**config.mk**
```make
export PLATFORM = ihp-sg13g2
export DESIGN_NAME = seg7_decode_monitor
export DESIGN_NICKNAME = d
export VERILOG_FILES = /design/src/rtl/seg7_pkg.sv /design/src/rtl/seg7_pattern_decode.sv /design/src/rtl/seg7_decode_monitor.sv
export SDC_FILE = /design/constraint.sdc
export NUM_CORES = 1
export LEC_CHECK = 0
export BUFFER_PORTS_ARGS = -buffer_cell sg13g2_buf_2
export CORE_UTILIZATION = 55
export CTS_CLUSTER_SIZE = 8
export DETAILED_ROUTE_END_ITERATION = 16
export PLACE_DENSITY_LB_ADDON = 0.25
export SYNTH_ARGS = -nofsm -noshare
export SYNTH_HDL_FRONTEND = slang
export SYNTH_HIERARCHICAL = 1
export SYNTH_SLANG_ARGS = --single-unit
```
**constraint.sdc**
```tcl
create_clock -name clock -period 5.31 [get_ports clock]
set_input_delay 0.7965 -clock clock [delete_from_list [all_inputs] [get_ports clock]]
set_output_delay 0.7965 -clock clock [all_outputs]
set_load 0.05 [all_outputs]
```
**src/rtl/seg7_pkg.sv**
```systemverilog
// Shared 7-segment definitions: segment codes, digit type and monitor
// state encoding. Also used by the display driver.
package seg7_pkg;

  localparam logic [7:0] SEG_0 = 8'hFC;
  localparam logic [7:0] SEG_1 = 8'h60;
  localparam logic [7:0] SEG_2 = 8'hDA;
  localparam logic [7:0] SEG_3 = 8'hF2;
  localparam logic [7:0] SEG_4 = 8'h66;
  localparam logic [7:0] SEG_5 = 8'hB6;
  localparam logic [7:0] SEG_6 = 8'hBE;
  localparam logic [7:0] SEG_7 = 8'hE0;
  localparam logic [7:0] SEG_8 = 8'hFE;
  localparam logic [7:0] SEG_9 = 8'hE6;
  localparam logic [7:0] SEG_ALL_ON = 8'hFF;

  typedef logic [3:0] digit_t;

  typedef enum logic {
    NO_REF = 1'b0,
    TRACK  = 1'b1
  } state_t;

  function automatic digit_t next_digit(input digit_t d);
    return (d == 4'd9) ? 4'd0 : d + 4'd1;
  endfunction

endpackage

```
**src/rtl/seg7_pattern_decode.sv**
```systemverilog
// Combinational 7-segment pattern to BCD digit decoder.
// Any pattern outside the ten digit codes (dp set included) is not legal.
module seg7_pattern_decode
  import seg7_pkg::*;
(
  input  logic [7:0] pat,
  output digit_t     digit,
  output logic       legal
);

  always_comb begin
    digit = 4'd0;
    legal = 1'b1;
    unique case (pat)
      SEG_0:   digit = 4'd0;
      SEG_1:   digit = 4'd1;
      SEG_2:   digit = 4'd2;
      SEG_3:   digit = 4'd3;
      SEG_4:   digit = 4'd4;
      SEG_5:   digit = 4'd5;
      SEG_6:   digit = 4'd6;
      SEG_7:   digit = 4'd7;
      SEG_8:   digit = 4'd8;
      SEG_9:   digit = 4'd9;
      default: legal = 1'b0;
    endcase
  end

endmodule

```
**src/rtl/seg7_decode_monitor.sv**
```systemverilog
// Segment-bus monitor: debounces the pattern, decodes it and checks
// that accepted digits follow the mod-10 up-count sequence.
module seg7_decode_monitor
  import seg7_pkg::*;
#(
  parameter int unsigned STABLE_CYCLES = 4,
  parameter int unsigned ERR_CNT_W     = 8
) (
  input  logic                 clock,
  input  logic                 rst,
  input  logic [7:0]           led,
  output logic [3:0]           digit,
  output logic                 digit_valid,
  output logic                 invalid,
  output logic                 seq_err,
  output logic [ERR_CNT_W-1:0] err_count
);

  localparam logic [7:0] STAB_MAX = 8'(STABLE_CYCLES);

  logic [7:0]           led_q, led_d;
  logic [7:0]           stab_cnt_q, stab_cnt_d;
  logic [7:0]           last_pat_q, last_pat_d;
  state_t               state_q, state_d;
  digit_t               digit_q, digit_d;
  logic                 digit_valid_q, digit_valid_d;
  logic                 invalid_q, invalid_d;
  logic                 seq_err_q, seq_err_d;
  logic [ERR_CNT_W-1:0] err_cnt_q, err_cnt_d;

  digit_t dec_digit;
  logic   dec_legal;
  logic   accept;

  seg7_pattern_decode u_decode (
    .pat   (led_q),
    .digit (dec_digit),
    .legal (dec_legal)
  );

  always_comb begin
    led_d         = led;
    stab_cnt_d    = stab_cnt_q;
    last_pat_d    = last_pat_q;
    state_d       = state_q;
    digit_d       = digit_q;
    digit_valid_d = 1'b0;
    invalid_d     = 1'b0;
    seq_err_d     = 1'b0;
    err_cnt_d     = err_cnt_q;

    if (led != led_q) begin
      stab_cnt_d = 8'd1;
    end else if (stab_cnt_q != STAB_MAX) begin
      stab_cnt_d = stab_cnt_q + 8'd1;
    end

    // last_pat gates acceptance to once per stable pattern
    accept = (stab_cnt_q == STAB_MAX) && (led_q != last_pat_q);

    if (accept) begin
      last_pat_d = led_q;
      if (dec_legal) begin
        digit_valid_d = 1'b1;
        digit_d       = dec_digit;
        state_d       = TRACK;
        if (state_q == TRACK &&
            dec_digit != next_digit(digit_q) &&
            dec_digit != 4'd0) begin
          seq_err_d = 1'b1;
        end
      end else begin
        invalid_d = 1'b1;
        state_d   = NO_REF;
      end
    end

    if ((invalid_d || seq_err_d) && (err_cnt_q != '1)) begin
      err_cnt_d = err_cnt_q + ERR_CNT_W'(1);
    end
  end

  always_ff @(posedge clock or posedge rst) begin
    if (rst) begin
      led_q         <= 8'h00;
      stab_cnt_q    <= 8'd0;
      last_pat_q    <= 8'h00;
      state_q       <= NO_REF;
      digit_q       <= 4'd0;
      digit_valid_q <= 1'b0;
      invalid_q     <= 1'b0;
      seq_err_q     <= 1'b0;
      err_cnt_q     <= '0;
    end else begin
      led_q         <= led_d;
      stab_cnt_q    <= stab_cnt_d;
      last_pat_q    <= last_pat_d;
      state_q       <= state_d;
      digit_q       <= digit_d;
      digit_valid_q <= digit_valid_d;
      invalid_q     <= invalid_d;
      seq_err_q     <= seq_err_d;
      err_cnt_q     <= err_cnt_d;
    end
  end

  assign digit       = digit_q;
  assign digit_valid = digit_valid_q;
  assign invalid     = invalid_q;
  assign seq_err     = seq_err_q;
  assign err_count   = err_cnt_q;

endmodule

```
Yosys cells after proc, flatten, opt, wreduce, memory -nomap -nowiden
Index checks and enable logic that the tools add are counted.

word-level totals
  register bits after elaboration = 40
  logic and storage cells = 50

cells by class
  add/sub/neg operators = 3
  equality and inequality tests = 17
  muxes and demuxes = 12
  reductions and logical operators = 9

operators with widths
  cell                                            count
  == test 8 bit (second input constant)           8
  one-hot mux 4 bit (9 select lines)              1
  adder 8 x 1 -> 8 bit (second input constant)    2
  == test 8 x 7 -> 1 bit (second input constant)  2
  two-way mux 8 bit                               2
  != test 8 bit                                   2
  OR reduction 10 bit                             1
  == test 8 x 3 -> 1 bit (second input constant)  1
  two-way mux 1 bit                               8
  != test 8 x 3 -> 1 bit (second input constant)  1
  != test 8 bit (second input constant)           1
  adder 4 x 1 -> 4 bit (second input constant)    1
  == test 4 bit (second input constant)           1
  logical AND 1 bit                               4
  two-way mux 4 bit                               1
  != test 4 bit                                   1
  nonzero test 4 bit                              1
  AND reduction 2 bit                             1
  nonzero test 2 bit                              1
  logical OR 1 bit                                1

Depth between registers and ports, before layout
Gate-level depths: netlist (run 1).

  depth after elaboration = 10
  depth in mapped cells = 11
  gate-level depth less buffers = 10

By module
Netlist (run 1), hierarchy kept.

by module, submodules not included
  module               times used  cells an instance  area an instance (µm²)  sequential area each (µm²)
  seg7_decode_monitor  1           158                3322.1                  1959.6
  seg7_pattern_decode  1           37                 375.5                   0.0

Worst setup path before layout (run 1)
OpenSTA, ideal clock, no wires.

  kind = register to register
  from = reg led_q[4]
  to = reg err_cnt_q[4], in the netlist err_count[4]
  data arrival time = 1.562 ns
  slack = 3.618 ns
  stages on the path, launching flop included = 11
  path buffers = 0
  cell sequence = dfrbpq_1 > and2_1 > and3_1 > nand4_1 > nand2_1 > nor4_1 > nand2b_1 > a221oi_1 > and4_1 > nand4_1 > xnor2_1

between the ends
  longest elaborated chain between the ends = 10

RTL lines
  what                                                            line                        RTL
  start, declared                                                 seg7_decode_monitor.sv:21   logic [7:0] led_q, led_d;
  start signal, assigned                                          seg7_decode_monitor.sv:95   led_q <= led_d;
  == test 8 bit / == test 8 x 7 -> 1 bit (equally long branches)  seg7_pattern_decode.sv:14   unique case (pat)
  one-hot mux 4 bit (9 select lines) *                            seg7_pattern_decode.sv:14
  named net dec_digit[1]                                          seg7_decode_monitor.sv:31   digit_t dec_digit;
  != test 4 bit                                                   seg7_decode_monitor.sv:68   dec_digit != next_digit(digit_q) &&
  logical AND 1 bit                                               seg7_decode_monitor.sv:67   if (state_q == TRACK &&
  logical AND 1 bit *                                             seg7_decode_monitor.sv:68
  two-way mux 1 bit *                                             seg7_decode_monitor.sv:67
  two-way mux 1 bit *                                             seg7_decode_monitor.sv:63   if (dec_legal) begin
  two-way mux 1 bit *                                             seg7_decode_monitor.sv:61   if (accept) begin
  logical OR 1 bit *                                              seg7_decode_monitor.sv:78   if ((invalid_d || seq_err_d) && (err_cnt_q != '1)) begin
  logical AND 1 bit *                                             seg7_decode_monitor.sv:78
  end signal, assigned                                            seg7_decode_monitor.sv:103  err_cnt_q <= err_cnt_d;
  end, declared                                                   seg7_decode_monitor.sv:29   logic [ERR_CNT_W-1:0] err_cnt_q, err_cnt_d;

The timed path passes the listed nets; every way through them passes the cells marked *.
A chain may end at the register's enable or synchronous reset.

Worst setup path in the final report (run 1)
  from = reg led_q[7]
  to = reg err_cnt_q[6], in the netlist err_count[6]

The elaborated chain is that of the path after synthesis.

==> results of run 1 <==
==> metal layers <==
| metal | wire length (microns) | vias to the layer above |
|---|---|---|
| Metal1 | - | 789 |
| Metal4 | 179 | 0 |
| Metal2 | 3100 | 690 |
| Metal5 | 0 | - |
| Metal3 | 2500 | 34 |
==> power groups by stage <==
stage	Sequential, W	Combinational, W	Clock, W
global route	0.000410	0.0000232	0.000139
floorplan	0.000415	0.0000122	0
CTS	0.000410	0.0000211	0.000128
global placement	0.000414	0.0000202	0
finish	0.000410	0.0000211	0.000125
detailed placement	0.000414	0.0000210	0
==> cells by family (layout without fill, tap and decap cells) <==
logic type | Yosys count | after routing
simple gates | 74 | 74
flops | 40 | 40
xor+xnor | 37 | 37
buf+inv | 16 | 58
compound gates | 14 | 14
mux | 14 | 14
==> per-stage QoR <==
step,cell area [sq um],hold slack (ns),instances,power [W],util (%)
floorplan,3700,0.276,195,0.000427,-
global placement,3980,0.282,228,0.000434,61.4
detailed placement,3980,0.287,228,0.000435,61.4
CTS,4110,0.298,237,0.000558,63.4
global route,4110,0.318,237,0.000572,63.4
finish,4110,0.293,237,0.000556,63.4
==> area by class of cell <==
type,count,area (sq um)
Timing Repair Buffer,35,298
Clock buffer,9,131
Sequential cell,40,1960
Fill cell,322,2370
Multi-Input combinational cell,139,1650
Inverter,14,76.2
==> Yosys cell counts <==
library cell	count	area [sq um]
mux2_2	1	20.0
mux2_1	13	236
nand2_2	1	10.9
nor3_2	1	16.3
nand2b_1	5	45.4
nand3_1	12	109
nor4_1	6	65.3
nand4_1	6	65.3
nand3b_1	1	12.7
o21ai_1	8	72.6
nor2_1	14	102
nor2b_1	2	18.1
or4_1	2	29.0
buf_1	1	7.26
and2_1	4	36.3
a221oi_1	1	14.5
xnor2_1	15	218
nor4_2	2	43.5
a21oi_1	3	27.2
buf_2	1	9.07
inv_1	14	76.2
xor2_1	22	319
a22oi_1	2	21.7
nor3_1	5	45.4
and4_1	1	14.5
dfrbpq_1	40	1960
and3_1	3	38.1
nand2_1	9	65.3
==> final timing paths <==
path / startpoint / endpoint / slack [ns] / cells after the start
worst max-delay path: led_q[7] / err_count[6] / 3.31 / 10
worst min-delay path: err_count[4] / err_count[4] / 0.29 / 1
worst max register to register: led_q[7] / err_count[6] / 3.31 / 10
worst min register to register: err_count[4] / err_count[4] / 0.29 / 1
max in group asynchronous: rst / stab_cnt_q[6] / 3.64 / 5
min in group asynchronous: rst / seq_err / 0.90 / 2
==> sequential cells by signal (all words and copies together) (netlist names) <==
name,cells
err_count,8
led_q,8
last_pat_q,8
digit,4
seq_err,1
invalid,1
digit_valid,1
stab_cnt_q,8
state_q,1
==> worst max-delay path, cell delays in order, from the launching register on <==
cell	delay [ns]
dfrbpq_1	0.29
and2_1	0.15
and3_1	0.15
nand4_1	0.16
nand2_1	0.17
xnor2_1	0.12
nand2_1	0.08
a22oi_1	0.12
nand4_1	0.33
nand3_1	0.14
mux2_1	0.18
==> cell usage in the layout (no fill, tap or decap) <==
cell type and instances:
inv_1 14, and4_1 1, a21oi_1 3, and2_1 4
o21ai_1 8, nor4_2 2, nor3_1 5, nor3_2 1
mux2_1 13, buf_2 24, nor4_1 6, nand2_2 1
buf_1 11, nor2b_1 2, nand3b_1 1, a221oi_1 1
buf_4 9, xnor2_1 15, xor2_1 22, dfrbpq_1 40
a22oi_1 2, and3_1 3, mux2_2 1, nand4_1 6
nor2_1 14, nand2_1 9, nand2b_1 5, or4_1 2
nand3_1 12
==> results.sh, run 1 <==
export IMPL_status="finished clean"
export IMPL_cts_path_max_buffers=2
export IMPL_routedWlPerCell_microns=24.4
export IMPL_numCtsBuffers=9
export IMPL_ioPinCount=25
export IMPL_cts_tree="built"
export IMPL_grt_max_degree=9
export IMPL_worstPathArrival_ns=2.11
export IMPL_drv_slew=0
export IMPL_ys_ff_latch=40
export IMPL_metal4_usage_pct=0
export IMPL_power_density_nw_per_um2=135
export IMPL_rsz0062_at_grt="false"
export IMPL_top_usage_layer="Metal2"
export IMPL_clk_pin_slew_ns=0.04
export IMPL_final_setup_tns_ns=0
export IMPL_crit_type="flip-flop to flip-flop"
export IMPL_grt_pass1_wl_microns=9360
export IMPL_irDropWorstVdd_uv=2080
export IMPL_syn_cell_area_sq_um=3700
export IMPL_synth_seq_area_share_pct=53.0
export IMPL_synth_comb_area_leader="simple AND/OR/NAND/NOR gates"
export IMPL_grt_usage_pct=6.10
export IMPL_post_cts_resized=0
export IMPL_drv_fanout=0
export IMPL_viasPerCell=6.38
export IMPL_drtIter0Drc=82
export IMPL_synth_distinct_cells=28
export IMPL_synthCells=195
export IMPL_dp_hpwl_microns=4380
export IMPL_ant_nets=0
export IMPL_synth_compound_area_share_pct=3.68
export IMPL_chipHeight_microns=117
export IMPL_internal_power_w=0.000477
export IMPL_clock_skew_ns=0.00559
export IMPL_holdBufCountCts=0
export IMPL_syn_avg_cell_area_sq_um=19.0
export IMPL_power_frac_clock_pct=22.6
export IMPL_yosys_area_share_simple_pct=19.4
export IMPL_hold_violations=0
export IMPL_p_leak_nw=169
export IMPL_postCtsSetupBuffers=0
export IMPL_gp_congestion=0.496
export IMPL_fmax_mhz=499
export IMPL_dpl_worst_slack_ns=3.34
export IMPL_antenna_cells=0
export IMPL_seq_power_share_pct=73.6
export IMPL_die_w_microns=117
export IMPL_cts_root_buffer="buf_4"
export IMPL_synth_xor_area_share_pct=14.5
export IMPL_core_area_sq_um=6480
export IMPL_layout_min_cycle_time_ns=2.00
export IMPL_critPathLaunchType="flip-flop"
export IMPL_metal3_usage_pct=9.04
export IMPL_swShare_pct=14.2
export IMPL_tightest_slew_ns=0.334
export IMPL_fin_ws_ns=3.31
export IMPL_initial_core_util_pct=57.1
export IMPL_cts_sink_count=40
export IMPL_syn_num_nets=205
export IMPL_grt_overflow=0
export IMPL_htree_levels=3
export IMPL_n_tap_cell=0
export IMPL_yosysWarnings=4
export IMPL_power_frac_comb_pct=3.8
export IMPL_grt_pass1_vias=1523
export IMPL_muxShareOfSynthArea_pct=6.92
export IMPL_worst_hold_path_type="flip-flop to flip-flop"
export IMPL_maxSlewHeadroom_pct=86.7
export IMPL_clock_latency_ns=0.22
export IMPL_num_rows=21
export IMPL_required_ns=5.42
export IMPL_dieArea_sq_um=13700
export IMPL_layout_drive_gt1_share_pct=16.0
export IMPL_crit_fanout=8
export IMPL_drc=0
export IMPL_period_share_pct=37.7
export IMPL_power_switching_w=0.0000789
export IMPL_critPathCaptureType="flip-flop"
export IMPL_areaGrowthSynthToFinish_pct=11.1
export IMPL_first_pass_iters=4
export IMPL_grtUsagemetal2_pct=16.3
export IMPL_wirelength_microns=5770
export IMPL_port_buffers=24
export IMPL_setup_viol=0
export IMPL_cap_violations=0
export IMPL_grt_antenna_before_repair=0
export IMPL_vias=1513
export IMPL_fin_nets=249
Power figures use the tool's default switching activity.
==> run 2, diff against run 1 <==
==> constraint.sdc (replaced) <==
create_clock -name clock -period 2.1 [get_ports clock]
set_input_delay 0.315 -clock clock [delete_from_list [all_inputs] [get_ports clock]]
set_output_delay 0.315 -clock clock [all_outputs]
set_load 0.05 [all_outputs]
==> run 2 against run 1 <==
Against the previous run:
- power grew to 2.5 times the previous value
- critical path depth is the same
- highest routed layer unchanged
- core utilization up 0.59 points
- global-route usage barely moved
- sequential cell count stayed put
- sequential share of layout area down 0.44 points
- final cell count increased by 2.1%
- largest power group unchanged
- sequential power rose to 2.5 times the previous value
==> results.sh, run 2 (same netlist as run 1, synthesis figures left out) <==
export IMPL_tightest_slew_ns=0.258
export IMPL_rsz0062_at_grt="false"
export IMPL_n_tap_cell=0
export IMPL_power_density_nw_per_um2=338
export IMPL_clk_pin_slew_ns=0.04
export IMPL_areaGrowthSynthToFinish_pct=12.2
export IMPL_chipHeight_microns=117
export IMPL_critPathMaxStageDelay_ns=0.28
export IMPL_first_pass_iters=4
export IMPL_vias=1515
export IMPL_path_delay_family="simple AND/OR/NAND/NOR gates"
export IMPL_seq_power_share_pct=73.9
export IMPL_clock_skew_ns=0.00463
export IMPL_cts_tree="built"
export IMPL_seq_area_sq_um=1960
export IMPL_core_area_sq_um=6480
export IMPL_gp_congestion=0.522
export IMPL_final_cell_mix="dfrbpq_1 (40), buf_2 (25), xor2_1 (22), xnor2_1 (15), buf_1 (15)"
export IMPL_dpl_cell_area_sq_um=4000
export IMPL_port_buffers=24
export IMPL_initial_core_util_pct=57.1
export IMPL_num_rows=21
export IMPL_cap_violations=0
export IMPL_worst_hold_path_type="input pin to flip-flop"
export IMPL_dp_hpwl_microns=4350
export IMPL_routedWlPerCell_microns=23.4
export IMPL_ioPinCount=25
export IMPL_layout_min_cycle_time_ns=1.89
export IMPL_power_switching_w=0.000196
export IMPL_fin_nets=254
export IMPL_holdBufCountCts=0
export IMPL_grt_pass1_vias=1549
export IMPL_grt_overflow=0
export IMPL_grt_antenna_before_repair=0
export IMPL_drc=0
export IMPL_grt_pass1_wl_microns=9370
export IMPL_path_cells="and2_1, and3_1, nand4_1, nand2_1, nor4_1, nand2b_1, a221oi_1, and4_1, nand4_1, xnor2_1"
export IMPL_numCtsBuffers=9
export IMPL_cts_root_buffer="buf_4"
export IMPL_worstPathArrival_ns=1.99
export IMPL_drv_fanout=0
export IMPL_viasPerCell=6.26
export IMPL_crit_buf_inv=0
export IMPL_htree_levels=3
export IMPL_antenna_cells=0
export IMPL_status="finished clean"
export IMPL_p_leak_nw=163
export IMPL_cts_path_max_buffers=2
export IMPL_internal_power_w=0.00121
export IMPL_final_common_cell="dfrbpq_1"
export IMPL_final_setup_tns_ns=0
export IMPL_setup_viol=0
export IMPL_drtIter0Drc=54
export IMPL_crit_type="flip-flop to flip-flop"
export IMPL_path_common_cell="nand4_1"
export IMPL_crit_slowest_cell="dfrbpq_1"
export IMPL_drv_slew=0
export IMPL_layout_drive_gt1_share_pct=16.1
export IMPL_critPathCaptureType="flip-flop"
export IMPL_die_w_microns=117
export IMPL_fmax_mhz=529
export IMPL_hold_violations=0
export IMPL_dpl_worst_slack_ns=0.217
export IMPL_swShare_pct=14.0
export IMPL_cts_sink_count=40
export IMPL_multiInputGateArea_sq_um=1650
export IMPL_grt_usage_pct=6.13
export IMPL_irDropWorstVdd_uv=3390
export IMPL_period_share_pct=89.9
export IMPL_finish_instance_area_sq_um=4150
export IMPL_grt_max_degree=9
export IMPL_required_ns=2.21
export IMPL_fillers=335
export IMPL_wirelength_microns=5670
export IMPL_clock_latency_ns=0.22
export IMPL_power_frac_comb_pct=3.8
export IMPL_ant_nets=0
export IMPL_crit_fanout=8
export IMPL_dieArea_sq_um=13700
export IMPL_maxSlewHeadroom_pct=89.7
export IMPL_power_frac_clock_pct=22.3
export IMPL_fin_ws_ns=0.211
export IMPL_critPathLaunchType="flip-flop"
-- run 2: changes by cell type in the layout (fill, tap and decap cells not counted), sizes merged --
| cell | change |
|---|---|
| buf | +5 |
-- run 2: worst paths after layout --
| kind | from | end | slack, ns | depth (start not counted) |
|---|---|---|---|---|
| min reg2reg | err_count[5] | err_count[5] | 0.29 | 1 |
| min in group asynchronous | rst | digit_valid | 0.39 | 2 |
| max in group asynchronous | rst | led_q[5] | 1.24 | 4 |
| max reg2reg | led_q[7] | err_count[4] | 0.21 | 10 |
| min | led[7] | led_q[7] | 0.18 | 1 |
| max | led_q[7] | err_count[4] | 0.21 | 10 |
-- run 2: metal layers --
| metal | track usage [%] | up-vias | routed length, microns | part of all wire [%] |
|---|---|---|---|---|
| Metal5 | 0 | - | 0 | 0 |
| Metal4 | 0.104 | 0 | 199 | 3.5 |
| Metal3 | 9.04 | 47 | 2380 | 42 |
| Metal2 | 16.4 | 668 | 3090 | 55 |
| Metal1 | - | 800 | - | - |
-- run 2: what timing repair did --
item / CTS / global route
resized for setup: 0 / 0
setup endpoints to repair: 0 / 1
setup buffers: 0 / 2
-- run 2: metrics by stage --
stage | hold slack, ns | std cells | power [W] | util (%)
after detailed placement | 0.289 | 231 | 0.00110 | 61.8
after global placement | 0.282 | 231 | 0.00110 | 61.8
after floorplan | 0.276 | 195 | 0.00108 | -
after global routing | 0.159 | 242 | 0.00144 | 64.0
after CTS | 0.178 | 240 | 0.00141 | 63.8
final | 0.183 | 242 | 0.00140 | 64.0
-- run 2: layout make-up --
| cell class | instances | area share, % |
|---|---|---|
| Clock buffer | 9 | 3.15 |
| Inverter | 14 | 1.84 |
| Sequential cell | 40 | 47.2 |
| Multi-Input combinational cell | 139 | 39.7 |
| Timing Repair Buffer | 40 | 8.09 |
-- run 2: power groups by stage --
| stage | clock network, W | logic [W] | registers (W) |
|---|---|---|---|
| after floorplan | 0 | 0.0000308 | 0.00105 |
| after global placement | 0 | 0.0000511 | 0.00105 |
| after detailed placement | 0 | 0.0000528 | 0.00105 |
| after CTS | 0.000320 | 0.0000530 | 0.00104 |
| after global routing | 0.000347 | 0.0000585 | 0.00104 |
| final | 0.000313 | 0.0000532 | 0.00104 |
==> run 3, diff against run 2 <==
--- a/config.mk
+++ b/config.mk
@@ -6,7 +6,7 @@
 export NUM_CORES = 1
 export LEC_CHECK = 0
 export BUFFER_PORTS_ARGS = -buffer_cell sg13g2_buf_2
-export CORE_UTILIZATION = 55
+export CORE_UTILIZATION = 50
 export CTS_CLUSTER_SIZE = 8
 export DETAILED_ROUTE_END_ITERATION = 16
 export PLACE_DENSITY_LB_ADDON = 0.25
==> run 3 against run 2 <==
Against the previous run:
- final cell count down 1.7%
- die area up 7.0%
- via count down 3.1%
- global-route usage down 0.48 points
- register-to-register slack about the same
- first-iteration DRC count unchanged
- largest power group unchanged
- highest routed layer unchanged
==> results.sh, run 3 (same netlist as run 1, synthesis figures left out) <==
export IMPL_routedWlPerCell_microns=22.9
export IMPL_setup_viol=0
export IMPL_cts_root_buffer="buf_4"
export IMPL_power_switching_w=0.000201
export IMPL_critPathLaunchType="flip-flop"
export IMPL_hold_violations=0
export IMPL_clock_skew_ns=0.00276
export IMPL_power_frac_clock_pct=22.7
export IMPL_hold_end="led_q[7]"
export IMPL_dieArea_sq_um=14600
export IMPL_clk_pin_slew_ns=0.04
export IMPL_crit_type="flip-flop to flip-flop"
export IMPL_metal3_length_microns=2460
export IMPL_grt_pass1_wl_microns=8990
export IMPL_worst_hold_path_type="input pin to flip-flop"
export IMPL_wl_metal4_microns=127
export IMPL_status="finished clean"
export IMPL_grt_pass1_vias=1553
export IMPL_regToRegEndpoint="err_count[4]"
export IMPL_drv_fanout=0
export IMPL_drc=0
export IMPL_grt_max_degree=9
export IMPL_postCtsSetupBuffers=0
export IMPL_cts_sink_count=40
export IMPL_viasPerCell=6.17
export IMPL_grt_antenna_before_repair=0
export IMPL_vias=1468
export IMPL_grt_overflow=0
export IMPL_seq_power_share_pct=73.7
export IMPL_wl_metal2_microns=2850
export IMPL_fin_cells=238
export IMPL_fmax_mhz=527
export IMPL_cts_tree="built"
export IMPL_num_rows=22
export IMPL_critPathCaptureType="flip-flop"
export IMPL_cap_violations=0
export IMPL_antenna_cells=0
export IMPL_r2r_cells=10
export IMPL_swShare_pct=14.3
export IMPL_gp_congestion=0.502
export IMPL_seq_area_sq_um=1960
export IMPL_place_inst=229
export IMPL_worstHoldPathCells=1
export IMPL_drtIter0Drc=54
export IMPL_numCtsBuffers=9
export IMPL_multiInputGateArea_sq_um=1650
export IMPL_chipHeight_microns=121
export IMPL_tightest_slew_ns=0.248
export IMPL_dp_hpwl_microns=4010
export IMPL_n_tap_cell=0
export IMPL_hold_start="led[7]"
export IMPL_holdBufCountCts=0
export IMPL_irDropWorstVdd_uv=2400
export IMPL_ioPinCount=25
export IMPL_fin_nets=250
export IMPL_initial_core_util_pct=52.0
export IMPL_regToRegSetupSlack_ns=0.20
export IMPL_power_density_nw_per_um2=342
export IMPL_power_frac_comb_pct=3.6
export IMPL_final_setup_tns_ns=0
export IMPL_layout_drive_gt1_share_pct=16.0
export IMPL_worstPathArrival_ns=2.01
export IMPL_maxSlewHeadroom_pct=90.1
export IMPL_final_common_cell="dfrbpq_1"
export IMPL_ant_nets=0
export IMPL_p_leak_nw=206
export IMPL_final_cell_mix="dfrbpq_1 (40), buf_2 (24), xor2_1 (22), xnor2_1 (15)"
export IMPL_period_share_pct=90.4
export IMPL_post_cts_resized=0
export IMPL_rr_startpoint="led_q[7]"
export IMPL_wirelength_microns=5440
export IMPL_layout_min_cycle_time_ns=1.90
export IMPL_cts_path_max_buffers=2
export IMPL_die_w_microns=121
export IMPL_crit_fanout=8
export IMPL_internal_power_w=0.00121
export IMPL_core_area_sq_um=7110
export IMPL_areaGrowthSynthToFinish_pct=11.3
export IMPL_clock_latency_ns=0.22
export IMPL_fillers=376
export IMPL_first_pass_iters=4
export IMPL_drv_slew=0
export IMPL_rsz0062_at_grt="false"
export IMPL_grt_usage_pct=5.66
export IMPL_required_ns=2.21
export IMPL_htree_levels=3
export IMPL_port_buffers=24
==> run 3: worst max-delay path: stages, from the launching register on <==
cell and delay (ns):
dfrbpq_1 0.27, and2_1 0.14, and3_1 0.14, nand4_1 0.15, nand2_1 0.17, nor4_1 0.09, nand2b_1 0.11, a221oi_1 0.20
and4_1 0.25, nand4_1 0.14, xnor2_1 0.11
==> run 3: stage by stage <==
step           utilization (%)  instance area [sq um]  worst slack (ns)  power [W]  hold slack [ns]
3_3_place_gp              56.1                   3990             0.305    0.00110            0.287
6_report                  57.9                   4120             0.202    0.00141            0.184
4_1_cts                   57.9                   4120             0.223    0.00142            0.177
2_1_floorplan                -                   3700             0.408    0.00108            0.276
3_5_place_dp              56.1                   3990             0.234    0.00110            0.290
5_1_grt                   57.9                   4120           0.00530    0.00145            0.160
==> run 3: worst max path at each step <==
stage	slack, ns	cells after the start	to	start
global placement	0.30	11	err_count[4]	led_q[1]
detailed placement	0.23	10	err_count[4]	led_q[7]
finish	0.20	10	err_count[4]	led_q[7]
CTS	0.22	10	err_count[4]	led_q[7]
floorplan	0.41	10	err_count[4]	led_q[4]
global route	0.005	10	err_count[4]	led_q[7]
==> run 3: per-layer routing <==
| layer | up-vias | global-route usage (%) | part of all wire (%) |
|---|---|---|---|
| Metal2 | 657 | 14.1 | 52 |
| Metal3 | 22 | 8.99 | 45 |
| Metal5 | - | 0 | 0 |
| Metal1 | 789 | - | - |
| Metal4 | 0 | 0.164 | 2.3 |
==> run 3: area by class of cell <==
| cell class | count | area share, % |
|---|---|---|
| repair buffers | 36 | 7.40 |
| inverters | 14 | 1.85 |
| clock buffers | 9 | 3.17 |
| flip-flops and latches | 40 | 47.6 |
| multi-input cells | 139 | 40.0 |
==> run 3: power by group through the flow <==
stage	registers (W)	clock network, W	logic (W)
floorplan	0.00105	0	0.0000308
global placement	0.00105	0	0.0000510
detailed placement	0.00105	0	0.0000514
CTS	0.00104	0.000329	0.0000516
global route	0.00104	0.000359	0.0000572
finish	0.00104	0.000320	0.0000510
